<file path="config.mk">
export PLATFORM = ihp-sg13g2
export DESIGN_NAME = mux4_rr_arb
export DESIGN_NICKNAME = d
export VERILOG_FILES = /design/src/rtl/mux4_rr_pkg.sv /design/src/rtl/mux4to1_w.sv /design/src/rtl/mux4_rr_arb.sv
export SDC_FILE = /design/constraint.sdc
export NUM_CORES = 1
export LEC_CHECK = 0
export BUFFER_PORTS_ARGS = -buffer_cell sg13g2_buf_4
export CELL_PAD_IN_SITES_DETAIL_PLACEMENT = 0
export CELL_PAD_IN_SITES_GLOBAL_PLACEMENT = 2
export CORE_MARGIN = 22
export CORE_UTILIZATION = 24
export CTS_BUF_LIST = sg13g2_buf_4
export DETAILED_ROUTE_END_ITERATION = 8
export PLACE_DENSITY_LB_ADDON = 0.12
export SYNTH_ARGS = -nofsm -noshare
export SYNTH_HDL_FRONTEND = slang
export SYNTH_SLANG_ARGS = --single-unit
</file>
<file path="constraint.sdc">
create_clock -name i_clk -period 1 [get_ports i_clk]
set_input_delay 0.1 -clock i_clk [delete_from_list [all_inputs] [get_ports i_clk]]
set_output_delay 0.1 -clock i_clk [all_outputs]
set_load 0.02 [all_outputs]
</file>
<file path="src/rtl/mux4_rr_pkg.sv">
// Shared types, sizes and the round-robin priority scan for the 4-source
// arbiter.
package mux4_rr_pkg;

  localparam int N_REQ = 4;
  localparam int SEL_W = 2;

  typedef enum logic {
    IDLE,
    GRANT
  } state_t;

  // Returns the first requesting index at or after ptr, wrapping mod N_REQ.
  // Scanning offsets from high to low lets the smallest offset win last.
  function automatic logic [SEL_W-1:0] rr_pick(input logic [N_REQ-1:0] req,
                                               input logic [SEL_W-1:0] ptr);
    logic [SEL_W-1:0] idx;
    rr_pick = ptr;
    for (int i = N_REQ - 1; i >= 0; i--) begin
      idx = ptr + SEL_W'(i);
      if (req[idx]) rr_pick = idx;
    end
  endfunction

endpackage

</file>
<file path="src/rtl/mux4to1_w.sv">
// DATA_W-wide 4:1 multiplexer used for the shared data channel.
module mux4to1_w
  import mux4_rr_pkg::*;
#(
  parameter int DATA_W = 8
) (
  input  logic [SEL_W-1:0]  sel,
  input  logic [DATA_W-1:0] d0,
  input  logic [DATA_W-1:0] d1,
  input  logic [DATA_W-1:0] d2,
  input  logic [DATA_W-1:0] d3,
  output logic [DATA_W-1:0] y
);

  // NOTE: assigning a default before the case keeps every path driven, so no latch is inferred.
  always_comb begin
    y = '0;
    case (sel)
      2'd0:    y = d0;
      2'd1:    y = d1;
      2'd2:    y = d2;
      2'd3:    y = d3;
      default: y = '0;
    endcase
  end

endmodule

</file>
<file path="src/rtl/mux4_rr_arb.sv">
// Round-robin arbiter and burst sequencer sharing one 4:1 muxed valid/ready
// channel among four sources; a grant is held until its burst ends.
module mux4_rr_arb
  import mux4_rr_pkg::*;
#(
  parameter int DATA_W    = 8,
  parameter int MAX_BURST = 16
) (
  input  logic              i_clk,
  input  logic              i_rst,
  input  logic [N_REQ-1:0]  i_valid,
  input  logic [N_REQ-1:0]  i_last,
  input  logic [DATA_W-1:0] i_data0,
  input  logic [DATA_W-1:0] i_data1,
  input  logic [DATA_W-1:0] i_data2,
  input  logic [DATA_W-1:0] i_data3,
  output logic [N_REQ-1:0]  o_ready,
  output logic              o_valid,
  output logic [DATA_W-1:0] o_data,
  output logic              o_last,
  input  logic              i_ready,
  output logic [SEL_W-1:0]  o_sel,
  output logic              o_busy
);

  localparam int                CNT_W    = $clog2(MAX_BURST) + 1;
  localparam logic [CNT_W-1:0]  CNT_LAST = CNT_W'(MAX_BURST - 1);

  state_t            state_q, state_d;
  logic [SEL_W-1:0]  sel_q, sel_d;
  logic [SEL_W-1:0]  ptr_q, ptr_d;
  logic [CNT_W-1:0]  cnt_q, cnt_d;

  // NOTE: the reset branch covers every register; nothing here is a memory array.
  // NOTE: state uses non-blocking assignments so all registers update together at the edge.
  always_ff @(posedge i_clk or posedge i_rst) begin
    if (i_rst) begin
      state_q <= IDLE;
      sel_q   <= '0;
      ptr_q   <= '0;
      cnt_q   <= '0;
    end else begin
      state_q <= state_d;
      sel_q   <= sel_d;
      ptr_q   <= ptr_d;
      cnt_q   <= cnt_d;
    end
  end

  always_comb begin
    state_d = state_q;
    sel_d   = sel_q;
    ptr_d   = ptr_q;
    cnt_d   = cnt_q;
    o_busy  = 1'b0;
    o_valid = 1'b0;
    o_ready = '0;
    o_last  = 1'b0;

    case (state_q)
      IDLE: begin
        if (|i_valid) begin
          sel_d   = rr_pick(i_valid, ptr_q);
          ptr_d   = sel_d + SEL_W'(1);
          cnt_d   = '0;
          state_d = GRANT;
        end
      end

      GRANT: begin
        o_busy         = 1'b1;
        o_valid        = i_valid[sel_q];
        o_ready[sel_q] = i_ready;
        // The beat at the burst cap is forced last so one source cannot hog the channel.
        o_last         = i_last[sel_q] | (cnt_q == CNT_LAST);
        if (o_valid && i_ready) begin
          if (o_last) begin
            cnt_d   = '0;
            state_d = IDLE;
          end else begin
            cnt_d = cnt_q + CNT_W'(1);
          end
        end
      end

      default: state_d = IDLE;
    endcase
  end

  assign o_sel = sel_q;

  mux4to1_w #(
    .DATA_W(DATA_W)
  ) u_data_mux (
    .sel(sel_q),
    .d0 (i_data0),
    .d1 (i_data1),
    .d2 (i_data2),
    .d3 (i_data3),
    .y  (o_data)
  );

endmodule

</file>
==> results.rst, run 1 <==
.. list-table::
   :header-rows: 1

   * - Metric
     - Value
   * - Sequential fraction of the synthesis area
     - 0.315
   * - Count of fill cells added during filler insertion
     - 414
   * - WS Path Type
     - reg -> out
   * - Flops & latches, synth
     - 10
   * - Setup crit end
     - o_last
   * - Number of violations reported at the end of detailed-routing iteration 0
     - 19
   * - Total setup violations reported at the end of the flow
     - 1
   * - Type of origin of the critical path
     - flop
   * - Number of design rule violations left after detail routing
     - 0
   * - H-Tree Depth
     - 1
   * - Pwr Density
     - 1050 nW/µm²
   * - CP Max Fanout
     - 4
   * - Synth Warn #
     - 1
   * - Fin crit share
     - 1.01
   * - Final antenna-violating net count
     - 0
   * - Number of buffers and inverters on the critical path
     - 2
   * - Worst Tran Pin Value
     - 227 ps
   * - DRT Wirelength
     - 4980 µm
   * - Clock slew at reported path FFs
     - 40 ps
   * - Violations in the final reports
     - negative setup slack
   * - Antenna violations before repair
     - 0
   * - Core Rows
     - 21
   * - Instance count on the critical path
     - 5
   * - Core outline area
     - 6360 µm²
   * - Instance area at placement
     - 2540 µm²
   * - Number of slew-limit violations in the final report
     - 0
   * - Overall die area
     - 15500 µm²
   * - Crit-path cells
     - mux4_1 -> buf_2 -> nor2_2 -> nor2_2 -> buf_8
   * - Post-DR wirelength/cell
     - 26.0 µm
   * - Status
     - complete, but fails checks
   * - Total gr overflow
     - 0
   * - R2R Path End
     - cnt_q[3]
   * - Horizontal extent of the die
     - 124 µm
   * - Signal arrival time at the worst endpoint
     - 910 ps
   * - Worst Reg-to-Reg Cells
     - 5
   * - Tap cell count
     - 0
   * - Count of nets after finishing
     - 236
   * - Max Fclk
     - 0.992 GHz
   * - Most Frequent Cell on Critical Path
     - sg13g2_nor2_2
   * - Number of max-cap violations
     - 0
   * - Area growth from synthesis to layout
     - 79.3%
   * - Layout Skew
     - 6.00 ps
   * - Pins over their fanout limit
     - 0
   * - Top cells by area in the synthesized netlist
     - sg13g2_dfrbpq_1 32%, sg13g2_mux4_1 25%, sg13g2_o21ai_1 5.8%
   * - Maximum ir drop on the vdd rail
     - 0.0110 V
   * - Flop2flop setup slack
     - 10 ps
   * - Static leakage power
     - 0.242 µW
   * - Post-synth top area cell
     - sg13g2_dfrbpq_1
   * - Final-report hold violation count
     - 0
   * - Final instance area
     - 2790 µm²
   * - Die H
     - 124 µm
   * - Reg area
     - 503 µm²
   * - Detailed-route vias per instance
     - 5.09
   * - Wire length of the first global-routing pass
     - 7550 µm
   * - Setup repair after global routing missed its margin
     - yes
   * - Class of the tightest hold or removal check
     - in -> async
   * - Post-Synthesis Mean Instance Area
     - 16.7 µm²
   * - Drt pass-1 iters
     - 4
   * - CP Capture Type
     - output port
   * - Routed via count
     - 977
   * - Top-Level Pins
     - 60
   * - Launching instance or port of the critical path
     - o_sel[0]
   * - Number of standard cells after synthesis
     - 93
   * - Total Power Consumption
     - 2930 µW
   * - TritonCTS clock tree
     - built
   * - Netlist cell types
     - 28
   * - Reg-to-Reg Start
     - o_sel[0]
   * - Fraction of post-synthesis cell area in the top cell type by area
     - 0.315
   * - Overall global routing resource usage
     - 0.0440
   * - Number of port buffers
     - 59
   * - Cell at the root of the clock tree
     - sg13g2_buf_4
   * - # diodes
     - 0
   * - Combined area of the multi-input logic cells
     - 994 µm²
   * - Highest-delay cell along the critical path
     - sg13g2_mux4_1
   * - Share of layout cells above drive strength 1
     - 0.484
   * - Bufs on Longest Clock Path
     - 2
   * - Family with the most delay on the worst path
     - multiplexers
   * - Setup TNS
     - -8.38 ps
   * - Total nets after synthesis
     - 136
   * - Highest cell delay on the worst timing path
     - 240 ps
   * - Pin count of the biggest net entering global routing
     - 9
   * - Vias in the first global route
     - 1055
   * - Total number of clock tree sinks
     - 10
   * - Worst EP required
     - 900 ps
   * - Min Tclk post-route
     - 1010 ps
   * - Clock network latency to the later pin of the worst-skew pair
     - 170 ps
   * - Mapped Area
     - 1550 µm²
   * - Worst-case headroom to the max-slew limit
     - 0.910
   * - Initial core utilization
     - 0.244
   * - Total clock buffers created by CTS
     - 3
   * - Detailed-placement wirelength estimate
     - 4290 µm
   * - RePlAce Congestion
     - 0.558
   * - Setup WS post-layout
     - -8.38 ps
## placed cells by master (no fill, tap or decap), drive strengths merged, types with 3 or more instances in the layout
master and instances:
o21ai 10, and2 3, dfrbpq 10, nand2b 8, mux4 10, inv 10
a21oi 6, nor2 11, buf 102, nand2 4, nor3 3
## state kept, by name, indices dropped and copies added (netlist names)
signal   cells
state_q      1
ptr_q        2
cnt_q        5
o_sel        2
## stage by stage
step,hold WS [ps],setup slack (ps),instances,util
floorplan,257,-0.192,93,-
global placement,273,-5.83,173,0.399
detailed placement,270,-43.1,173,0.399
CTS,164,-10.6,191,0.430
global route,173,-69.3,192,0.438
finish,166,-8.38,192,0.438
## report_power, final
group          total (µW)  switching, µW  internal, µW
Combinational        1920            804          1110
Sequential            804           72.9           731
Clock                 204           90.8           113
Total                2930            968          1960
## worst register-to-register path: cells and delay by family, from the launching register on
| kind | cells | stage delay, ps |
|---|---|---|
| multiplexers | 1 | 240 |
| AND/OR/NAND/NOR | 2 | 240 |
| flip-flops | 1 | 210 |
| AO/OA/AOI/OAI | 1 | 130 |
| buffers and inverters | 1 | 40 |
## cells in the mapped netlist
| library cell | count |
|---|---|
| sg13g2_dfrbpq_1 | 10 |
| sg13g2_mux4_1 | 10 |
| sg13g2_nor2_1 | 10 |
| sg13g2_o21ai_1 | 10 |
| sg13g2_inv_1 | 8 |
| sg13g2_nand2b_1 | 7 |
| sg13g2_a21oi_1 | 6 |
| sg13g2_nand2_1 | 4 |
| sg13g2_and2_1 | 3 |
| sg13g2_nor3_1 | 3 |
| sg13g2_buf_8 | 2 |
| sg13g2_mux2_1 | 2 |
| sg13g2_nand3_1 | 2 |
| sg13g2_nor2b_1 | 2 |
| sg13g2_a21o_1 | 1 |
| sg13g2_a221oi_1 | 1 |
| sg13g2_a22oi_1 | 1 |
| sg13g2_and3_1 | 1 |
| sg13g2_buf_1 | 1 |
| sg13g2_buf_2 | 1 |
| sg13g2_inv_2 | 1 |
| sg13g2_nand2b_2 | 1 |
| sg13g2_nand3b_1 | 1 |
| sg13g2_nand4_1 | 1 |
| sg13g2_nor2_2 | 1 |
| sg13g2_nor4_1 | 1 |
| sg13g2_or2_1 | 1 |
| sg13g2_or2_2 | 1 |
## layer usage
metal | global-route usage | vias up | routed length [µm]
Metal2 | 0.121 | 417 | 3080
Metal4 | 0 | 0 | 47
Metal5 | 0 | - | 0
Metal3 | 0.0628 | 8 | 1860
Metal1 | - | 552 | -
## worst min-delay path by stage
stage	start	endpoint	slack, ps	depth (start not counted)
6_report	i_rst	ptr_q[1]	170	2
5_1_grt	i_rst	ptr_q[0]	170	2
4_1_cts	i_rst	ptr_q[1]	160	2
3_5_place_dp	cnt_q[4]	cnt_q[4]	270	1
3_3_place_gp	cnt_q[4]	cnt_q[4]	270	1
2_1_floorplan	cnt_q[4]	cnt_q[4]	260	1
## logic make-up (layout without fill, tap and decap cells)
| kind of cell | after synthesis | after routing | synth area share |
|---|---|---|---|
| multiplexers | 12 | 12 | 0.269 |
| AO/OA/AOI/OAI | 19 | 19 | 0.118 |
| buffers and inverters | 13 | 112 | 0.0736 |
| flip-flops | 10 | 10 | 0.315 |
| AND/OR/NAND/NOR | 39 | 39 | 0.224 |
## cell type report
| class | instances | area share |
|---|---|---|
| timing repair buffer | 99 | 0.427 |
| multi-input combinational | 70 | 0.357 |
| sequential | 10 | 0.180 |
| inverter | 9 | 0.0182 |
| clock buffer | 3 | 0.0156 |
| clock inverter | 1 | 0.00195 |
## repair_timing
item,in CTS,in global routing
resized for setup,12,13
hold buffers,0,0
pin swaps,6,15
endpoints found under the setup margin,16,21
setup buffers,14,2
endpoints found under the hold margin,0,0
Power figures use the tool's default switching activity.
==> run 2: changes to the inputs <==
Settings changed: CORE_UTILIZATION 24 to 25, SYNTH_HIERARCHICAL set to 1.
==> results.rst, run 2 <==
.. list-table::
   :header-rows: 1

   * - Metric
     - Value
   * - Status
     - complete, but fails checks
   * - Violations in the final reports
     - negative setup slack
   * - Total nets after synthesis
     - 137 (+0.74%)
   * - Initial core utilization
     - 0.254 (+0.0101)
   * - Max Fclk
     - 0.985 GHz (-0.65%)
   * - Worst Reg-to-Reg Cells
     - 5 (unchanged)
   * - Flops & latches, synth
     - 10 (unchanged)
   * - Total number of clock tree sinks
     - 10 (unchanged)
   * - Cell at the root of the clock tree
     - sg13g2_buf_4
   * - Synth Warn #
     - 4 (+3)
   * - Wire length of the first global-routing pass
     - 7510 µm (-0.57%)
   * - Detailed-placement wirelength estimate
     - 4450 µm (+3.7%)
   * - Static leakage power
     - 0.252 µW (+4.0%)
   * - Drt pass-1 iters
     - 3 (-1)
   * - Max reg flops
     - 5 (unchanged)
   * - Core Rows
     - 21 (unchanged)
   * - Number of standard cells after synthesis
     - 94 (+1.1%)
   * - Worst Tran Pin Value
     - 152 ps (-74.8 ps)
   * - Min Tclk post-route
     - 1010 ps (+6.61 ps)
   * - Detailed-route vias per instance
     - 5.53 (+8.7%)
   * - Netlist cell types
     - 27 (-3.6%)
   * - Top-Level Pins
     - 60 (unchanged)
   * - Leading register cell type out of synthesis
     - sg13g2_dfrbpq_1
   * - Instance count on the critical path
     - 4 (-1)
   * - Number of port buffers
     - 59 (unchanged)
   * - Pins over their fanout limit
     - 0 (unchanged)
   * - Pin count of the biggest net entering global routing
     - 9 (unchanged)
   * - Count of nets after finishing
     - 211 (-11%)
   * - # diodes
     - 0 (unchanged)
   * - Reg area
     - 495 µm² (-1.4%)
   * - Total clock buffers created by CTS
     - 3 (unchanged)
   * - Bufs on Longest Clock Path
     - 2 (unchanged)
   * - Top cells by area in the synthesized netlist
     - sg13g2_dfrbpq_1 30%, sg13g2_mux4_1 24%, sg13g2_o21ai_1 6.2%
   * - Layout Skew
     - 2.66 ps (-3.34 ps)
   * - CP Max Fanout
     - 5 (+1)
   * - Crit-path cells
     - mux4_1 -> a21oi_2 -> nor2_2 -> buf_4
   * - Number of max-cap violations
     - 0 (unchanged)
   * - Vias in the first global route
     - 978 (-7.3%)
   * - Fraction of post-synthesis cell area in the top cell type by area
     - 0.305 (-0.0107)
   * - Combined area of the multi-input logic cells
     - 1000 µm² (+0.91%)
   * - Share of layout cells above drive strength 1
     - 0.479 (-0.00533)
   * - Total setup violations reported at the end of the flow
     - 3 (+2)
   * - Number of buffers and inverters on the critical path
     - 1 (-1)
   * - Overall global routing resource usage
     - 0.0454 (+0.00143)
   * - Highest-delay cell along the critical path
     - sg13g2_mux4_1
   * - Instance count along the most critical hold path
     - 4
   * - Count of fill cells added during filler insertion
     - 414 (unchanged)
   * - Type of origin of the critical path
     - flop
   * - Worst-case headroom to the max-slew limit
     - 0.939 (+0.0298)
   * - TritonCTS clock tree
     - built
   * - Maximum ir drop on the vdd rail
     - 0.00970 V (-12%)
   * - Setup TNS
     - -17.5 ps (-9.11 ps)
   * - Setup WS post-layout
     - -15.0 ps (-6.61 ps)
   * - H-Tree Depth
     - 1 (unchanged)
   * - Pwr Density
     - 1040 nW/µm² (-0.84%)
   * - Reg with most FFs
     - cnt_q
   * - RePlAce Congestion
     - 0.575 (+3.0%)
   * - Post-DR wirelength/cell
     - 30.2 µm (+16%)
   * - Sequential fraction of the synthesis area
     - 0.305 (-0.0107)
   * - WS Path Type
     - reg -> out
   * - List of most frequent post-synthesis cells
     - 13 x sg13g2_nor2_1, 11 x sg13g2_o21ai_1, 10 x sg13g2_dfrbpq_1, 10 x sg13g2_mux4_1
   * - Flop2flop setup slack
     - 0 ps (about the same)
   * - Routed via count
     - 924 (-5.4%)
   * - Total gr overflow
     - 0 (unchanged)
   * - Post-synth top area cell
     - sg13g2_dfrbpq_1
   * - Family with the most delay on the worst path
     - multiplexers
   * - Horizontal extent of the die
     - 124 µm (-0.20%)
   * - Overall die area
     - 15400 µm² (-0.41%)
   * - CP Capture Type
     - output port
   * - Signal arrival time at the worst endpoint
     - 910 ps (about the same)
   * - Highest cell delay on the worst timing path
     - 270 ps (+30 ps)
   * - Most common cell after layout, fill and taps aside
     - sg13g2_buf_4
   * - Final-report hold violation count
     - 0 (unchanged)
   * - Number of design rule violations left after detail routing
     - 0 (unchanged)
   * - Clock network latency to the later pin of the worst-skew pair
     - 170 ps (about the same)
   * - Mapped Area
     - 1610 µm² (+3.5%)
   * - Most frequent cell after synthesis
     - sg13g2_nor2_1
   * - Area growth from synthesis to layout
     - 59.9%
   * - Worst EP required
     - 900 ps (about the same)
   * - DRT Wirelength
     - 5040 µm (+1.2%)
   * - Number of violations reported at the end of detailed-routing iteration 0
     - 33 (+14)
   * - Number of slew-limit violations in the final report
     - 0 (unchanged)
   * - Clock slew at reported path FFs
     - 40 ps (about the same)
   * - Die H
     - 124 µm (-0.20%)
   * - Fin crit share
     - 1.01 (+0.00661)
   * - Most frequent cells in the layout
     - 64 x sg13g2_buf_4, 11 x sg13g2_nor2_1, 11 x sg13g2_o21ai_1, 10 x sg13g2_mux4_1
   * - Minimum setup slack after placement
     - -0.247 ps (+42.9 ps)
   * - Post-Synthesis Mean Instance Area
     - 17.1 µm² (+2.4%)
   * - Final antenna-violating net count
     - 0 (unchanged)
   * - Tap cell count
     - 0 (unchanged)
   * - Setup repair after global routing missed its margin
     - yes
   * - Antenna violations before repair
     - 0 (unchanged)
   * - Core outline area
     - 6330 µm² (-0.60%)
   * - Class of the tightest hold or removal check
     - in -> reg
[run 2: cell types whose count changed after synthesis, sizes merged, moves of 2 or more]
| cell | before | now |
|---|---|---|
| inv | 9 | 5 |
| nor2 | 11 | 15 |
| nand2 | 4 | 7 |
| mux2 | 2 | 0 |
[run 2: per-layer routing]
metal | GRT usage | wire (µm) | up-vias
Metal4 | 0 | 4 | 0
Metal2 | 0.129 | 3150 | 418
Metal5 | 0 | 0 | -
Metal1 | - | - | 502
Metal3 | 0.0616 | 1890 | 4
[run 2: cells by family (layout without fill, tap and decap cells)]
family,Yosys count,in the layout,share of synthesized area
AOI/OAI and AO/OA,19,19,0.116
DFF,10,10,0.305
xor gates and xnor gates,1,1,0.00903
and+or+nand+nor,45,45,0.253
muxes,10,10,0.237
buffers and inverters,9,82,0.0801
[run 2: power breakdown]
group / switching (µW) / internal, µW
combinational: 701 / 940
sequential: 110 / 722
clock: 93.1 / 113
[run 2: worst register-to-register path, stage by stage, from the launching register on]
cell             delay (ps)
sg13g2_dfrbpq_2         230
sg13g2_mux4_1           240
sg13g2_and3_2           120
sg13g2_nor2_2           140
sg13g2_buf_1            110
sg13g2_o21ai_1           50
[run 2: worst paths after layout]
kind	start	end
worst max-delay path	o_sel[1]	o_last
worst min-delay path	i_valid[1]	o_sel[1]
worst max register to register	o_sel[1]	cnt_q[3]
worst min register to register	cnt_q[4]	cnt_q[4]
max in group asynchronous	i_rst	state_q
min in group asynchronous	i_rst	o_sel[0]
[run 2: through the flow]
stage / area, µm² / cells / total power, µW / hold WS [ps] / util
after global routing: 2570 / 167 / 2850 / 242 / 0.406
after CTS: 2530 / 164 / 2660 / 220 / 0.400
after floorplan: 1610 / 94 / 1870 / 251 / -
final: 2570 / 167 / 2680 / 222 / 0.406
after detailed placement: 2430 / 158 / 2380 / 292 / 0.385
after global placement: 2430 / 158 / 2380 / 287 / 0.385
[run 2: layout make-up]
class                      count  share of cell area
clock buffer                   3              0.0169
clock inverter                 1             0.00212
inverter                       5              0.0106
multi-input combinational     75               0.390
sequential                    10               0.193
timing repair buffer          73               0.387
[run 2: timing repair]
| item | CTS | global route |
|---|---|---|
| hold endpoints to repair | 0 | 0 |
| pin swaps | 4 | 4 |
| endpoints found under the setup margin | 17 | 20 |
| hold buffers | 0 | 0 |
| setup buffers | 2 | 3 |
| gates resized for setup | 9 | 4 |
==> run 3: changes to the inputs <==
Settings changed: CORE_MARGIN 22 to 25, RECOVER_POWER set to 25.
==> results.rst, run 3 (synthesized netlist as in run 2, its figures left out) <==
.. list-table::
   :header-rows: 1

   * - Metric
     - Value
   * - Pwr Density
     - 1030 nW/µm² (-0.80%)
   * - Highest-delay cell along the critical path
     - sg13g2_mux4_1
   * - Vias in the first global route
     - 1022 (+4.5%)
   * - # diodes
     - 0 (unchanged)
   * - Detailed-placement wirelength estimate
     - 4680 µm (+5.0%)
   * - Number of port buffers
     - 59 (unchanged)
   * - Tap cell count
     - 0 (unchanged)
   * - Class of the tightest hold or removal check
     - in -> reg
   * - Die H
     - 130 µm (+4.8%)
   * - Number of buffers and inverters on the critical path
     - 1 (unchanged)
   * - Fraction of power spent switching nets
     - 0.337 (-0.000419)
   * - Worst Tran Pin Value
     - 239 ps (+87.1 ps)
   * - Number of violations reported at the end of detailed-routing iteration 0
     - 45 (+36%)
   * - Minimum setup slack after placement
     - 1.66 ps (+1.91 ps)
   * - Reg with most FFs
     - cnt_q
   * - Total number of clock tree sinks
     - 10 (unchanged)
   * - Family with the most delay on the worst path
     - multiplexers
   * - Cell at the root of the clock tree
     - sg13g2_buf_4
   * - Total setup violations reported at the end of the flow
     - 4 (+1)
   * - Share of layout cells above drive strength 1
     - 0.444 (-0.0353)
   * - Min Tclk post-route
     - 1030 ps (+15.1 ps)
   * - Hold-fix buffer count after cts
     - 0 (unchanged)
   * - Flop2flop setup slack
     - -30 ps (-30 ps)
   * - Layout Skew
     - 4.13 ps (+1.47 ps)
   * - Static leakage power
     - 0.235 µW (-6.7%)
   * - Pins over their fanout limit
     - 0 (unchanged)
   * - Antenna violations before repair
     - 0 (unchanged)
   * - Clock slew at reported path FFs
     - 40 ps (about the same)
   * - Most frequent cells in the layout
     - 61 x sg13g2_buf_4, 13 x sg13g2_buf_1, 11 x sg13g2_nor2_1, 11 x sg13g2_o21ai_1, 10 x sg13g2_mux4_1
   * - Combinational share of power
     - 0.611 (-0.002)
   * - Highest cell delay on the worst timing path
     - 270 ps (about the same)
   * - Final antenna-violating net count
     - 0 (unchanged)
   * - Clock network latency to the later pin of the worst-skew pair
     - 170 ps (about the same)
   * - Top-Level Pins
     - 60 (unchanged)
   * - CP Max Fanout
     - 5 (unchanged)
   * - Total Power Consumption
     - 2660 µW (-0.87%)
   * - Instance area at placement
     - 2440 µm² (+0.37%)
   * - Pin count of the biggest net entering global routing
     - 9 (unchanged)
   * - Relative contribution of the clock network to total power
     - 0.076 (about the same)
   * - Setup WS post-layout
     - -30.1 ps (-15.1 ps)
   * - Count of fill cells added during filler insertion
     - 379 (-8.5%)
   * - Number of max-cap violations
     - 0 (unchanged)
   * - Worst EP required
     - 1050 ps (+150 ps)
   * - CP Capture Type
     - flop
   * - TritonCTS clock tree
     - built
   * - Total gr overflow
     - 0 (unchanged)
   * - NetSw
     - 895 µW (-1.0%)
   * - Setup repair after global routing missed its margin
     - yes
   * - WS Path Type
     - reg -> reg
   * - Final-report hold violation count
     - 0 (unchanged)
   * - Portion of total power attributed to sequential cells
     - 0.313 (+0.003)
   * - Fin crit share
     - 1.03 (+0.0151)
   * - Core outline area
     - 6020 µm² (-4.8%)
   * - Most common cell after layout, fill and taps aside
     - sg13g2_buf_4
   * - Bufs on Longest Clock Path
     - 2 (unchanged)
   * - Crit-path cells
     - mux4_1 -> buf_1 -> nand2b_2 -> or3_1 -> o21ai_1
   * - Number of design rule violations left after detail routing
     - 0 (unchanged)
   * - Overall global routing resource usage
     - 0.0411 (-0.00433)
   * - Signal arrival time at the worst endpoint
     - 1080 ps (+170 ps)
   * - Final instance area
     - 2570 µm² (about the same)
   * - Worst Reg-to-Reg Cells
     - 5 (unchanged)
   * - Count of nets after finishing
     - 213 (+0.95%)
   * - H-Tree Depth
     - 1 (unchanged)
   * - Max reg flops
     - 5 (unchanged)
   * - Area growth from synthesis to layout
     - 59.8% (about the same)
   * - Instance count along the most critical hold path
     - 4 (unchanged)
   * - Max Fclk
     - 0.971 GHz (-1.5%)
   * - Core Rows
     - 20 (-4.8%)
   * - Post-DR wirelength/cell
     - 30.8 µm (+2.2%)
   * - RePlAce Congestion
     - 0.560 (-2.5%)
   * - Number of slew-limit violations in the final report
     - 0 (unchanged)
   * - Drt pass-1 iters
     - 4 (+1)
   * - DRT Wirelength
     - 5210 µm (+3.4%)
   * - Wire length of the first global-routing pass
     - 7620 µm (+1.4%)
   * - Maximum ir drop on the vdd rail
     - 0.00833 V (-14%)
   * - Type of origin of the critical path
     - flop
   * - R2R Path End
     - cnt_q[3]
   * - Min-delay src
     - i_valid[1]
   * - Overall die area
     - 16900 µm² (+9.9%)
   * - Violations in the final reports
     - negative setup slack
   * - Reg-to-Reg Start
     - o_sel[1]
   * - Routed via count
     - 933 (+0.97%)
   * - Hold Path End
     - o_sel[1]
   * - Total internal power
     - 1760 µW (-0.81%)
   * - Horizontal extent of the die
     - 130 µm (+4.8%)
   * - Status
     - complete, but fails checks
   * - Initial core utilization
     - 0.267 (+0.0127)
   * - Total clock buffers created by CTS
     - 3 (unchanged)
   * - Worst-case headroom to the max-slew limit
     - 0.905 (-0.0347)
   * - Detailed-route vias per instance
     - 5.52 (-0.22%)
## run 3: cell types whose count changed in the layout (fill, tap and decap cells not counted), sizes merged
cell,delta
buf,+1
dlygate4sd2,+1
## run 3: final cells by class
cell class                 instances  area, µm²  share of cell area
sequential                        10        492               0.191
timing repair buffer              75        992               0.386
clock buffer                       3       43.5              0.0169
multi-input combinational         75       1010               0.393
clock inverter                     1       5.44             0.00212
inverter                           5       27.2              0.0106
## run 3: tightest hold or removal path, cell delays in order
cell	delay, ps
sg13g2_buf_4	90
sg13g2_a21oi_1	50
sg13g2_nor2_1	70
sg13g2_o21ai_1	60
## run 3: worst max path at each step
stage	start	to	slack (ps)	depth (start not counted)
floorplan	o_sel[1]	cnt_q[3]	6	5
global placement	o_sel[1]	cnt_q[2]	40	5
detailed placement	o_sel[1]	cnt_q[1]	2	5
CTS	o_sel[1]	o_last	-20	4
global route	o_sel[1]	o_last	-110	4
finish	o_sel[1]	cnt_q[3]	-30	5
## run 3: timing repair
action	CTS	global route
endpoints found under the setup margin	13	18
pin swaps	1	6
setup buffers	2	5
resized for setup	4	4
## run 3: power by group through the flow
| stage | sequential (µW) | combinational, µW | clock (µW) |
|---|---|---|---|
| 2_1_floorplan | 829 | 1040 | 0 |
| 3_3_place_gp | 828 | 1570 | 0 |
| 3_5_place_dp | 833 | 1560 | 0 |
| 4_1_cts | 831 | 1610 | 207 |
| 5_1_grt | 850 | 1750 | 226 |
| 6_report | 832 | 1620 | 201 |
## run 3: per-layer routing
metal   global-route usage  vias up  routed length (µm)
Metal5                   0        -                   0
Metal3              0.0723        7                2520
Metal4                   0        0                  27
Metal2              0.0943      418                2670
Metal1                   -      508                   -
## run 3: through the flow
step	util	instances	TNS, ps	hold slack [ps]
floorplan	-	94	0	251
global placement	0.405	159	0	295
detailed placement	0.405	159	0	291
CTS	0.419	165	-103	160
global route	0.427	169	-864	248
finish	0.427	169	-58.3	237
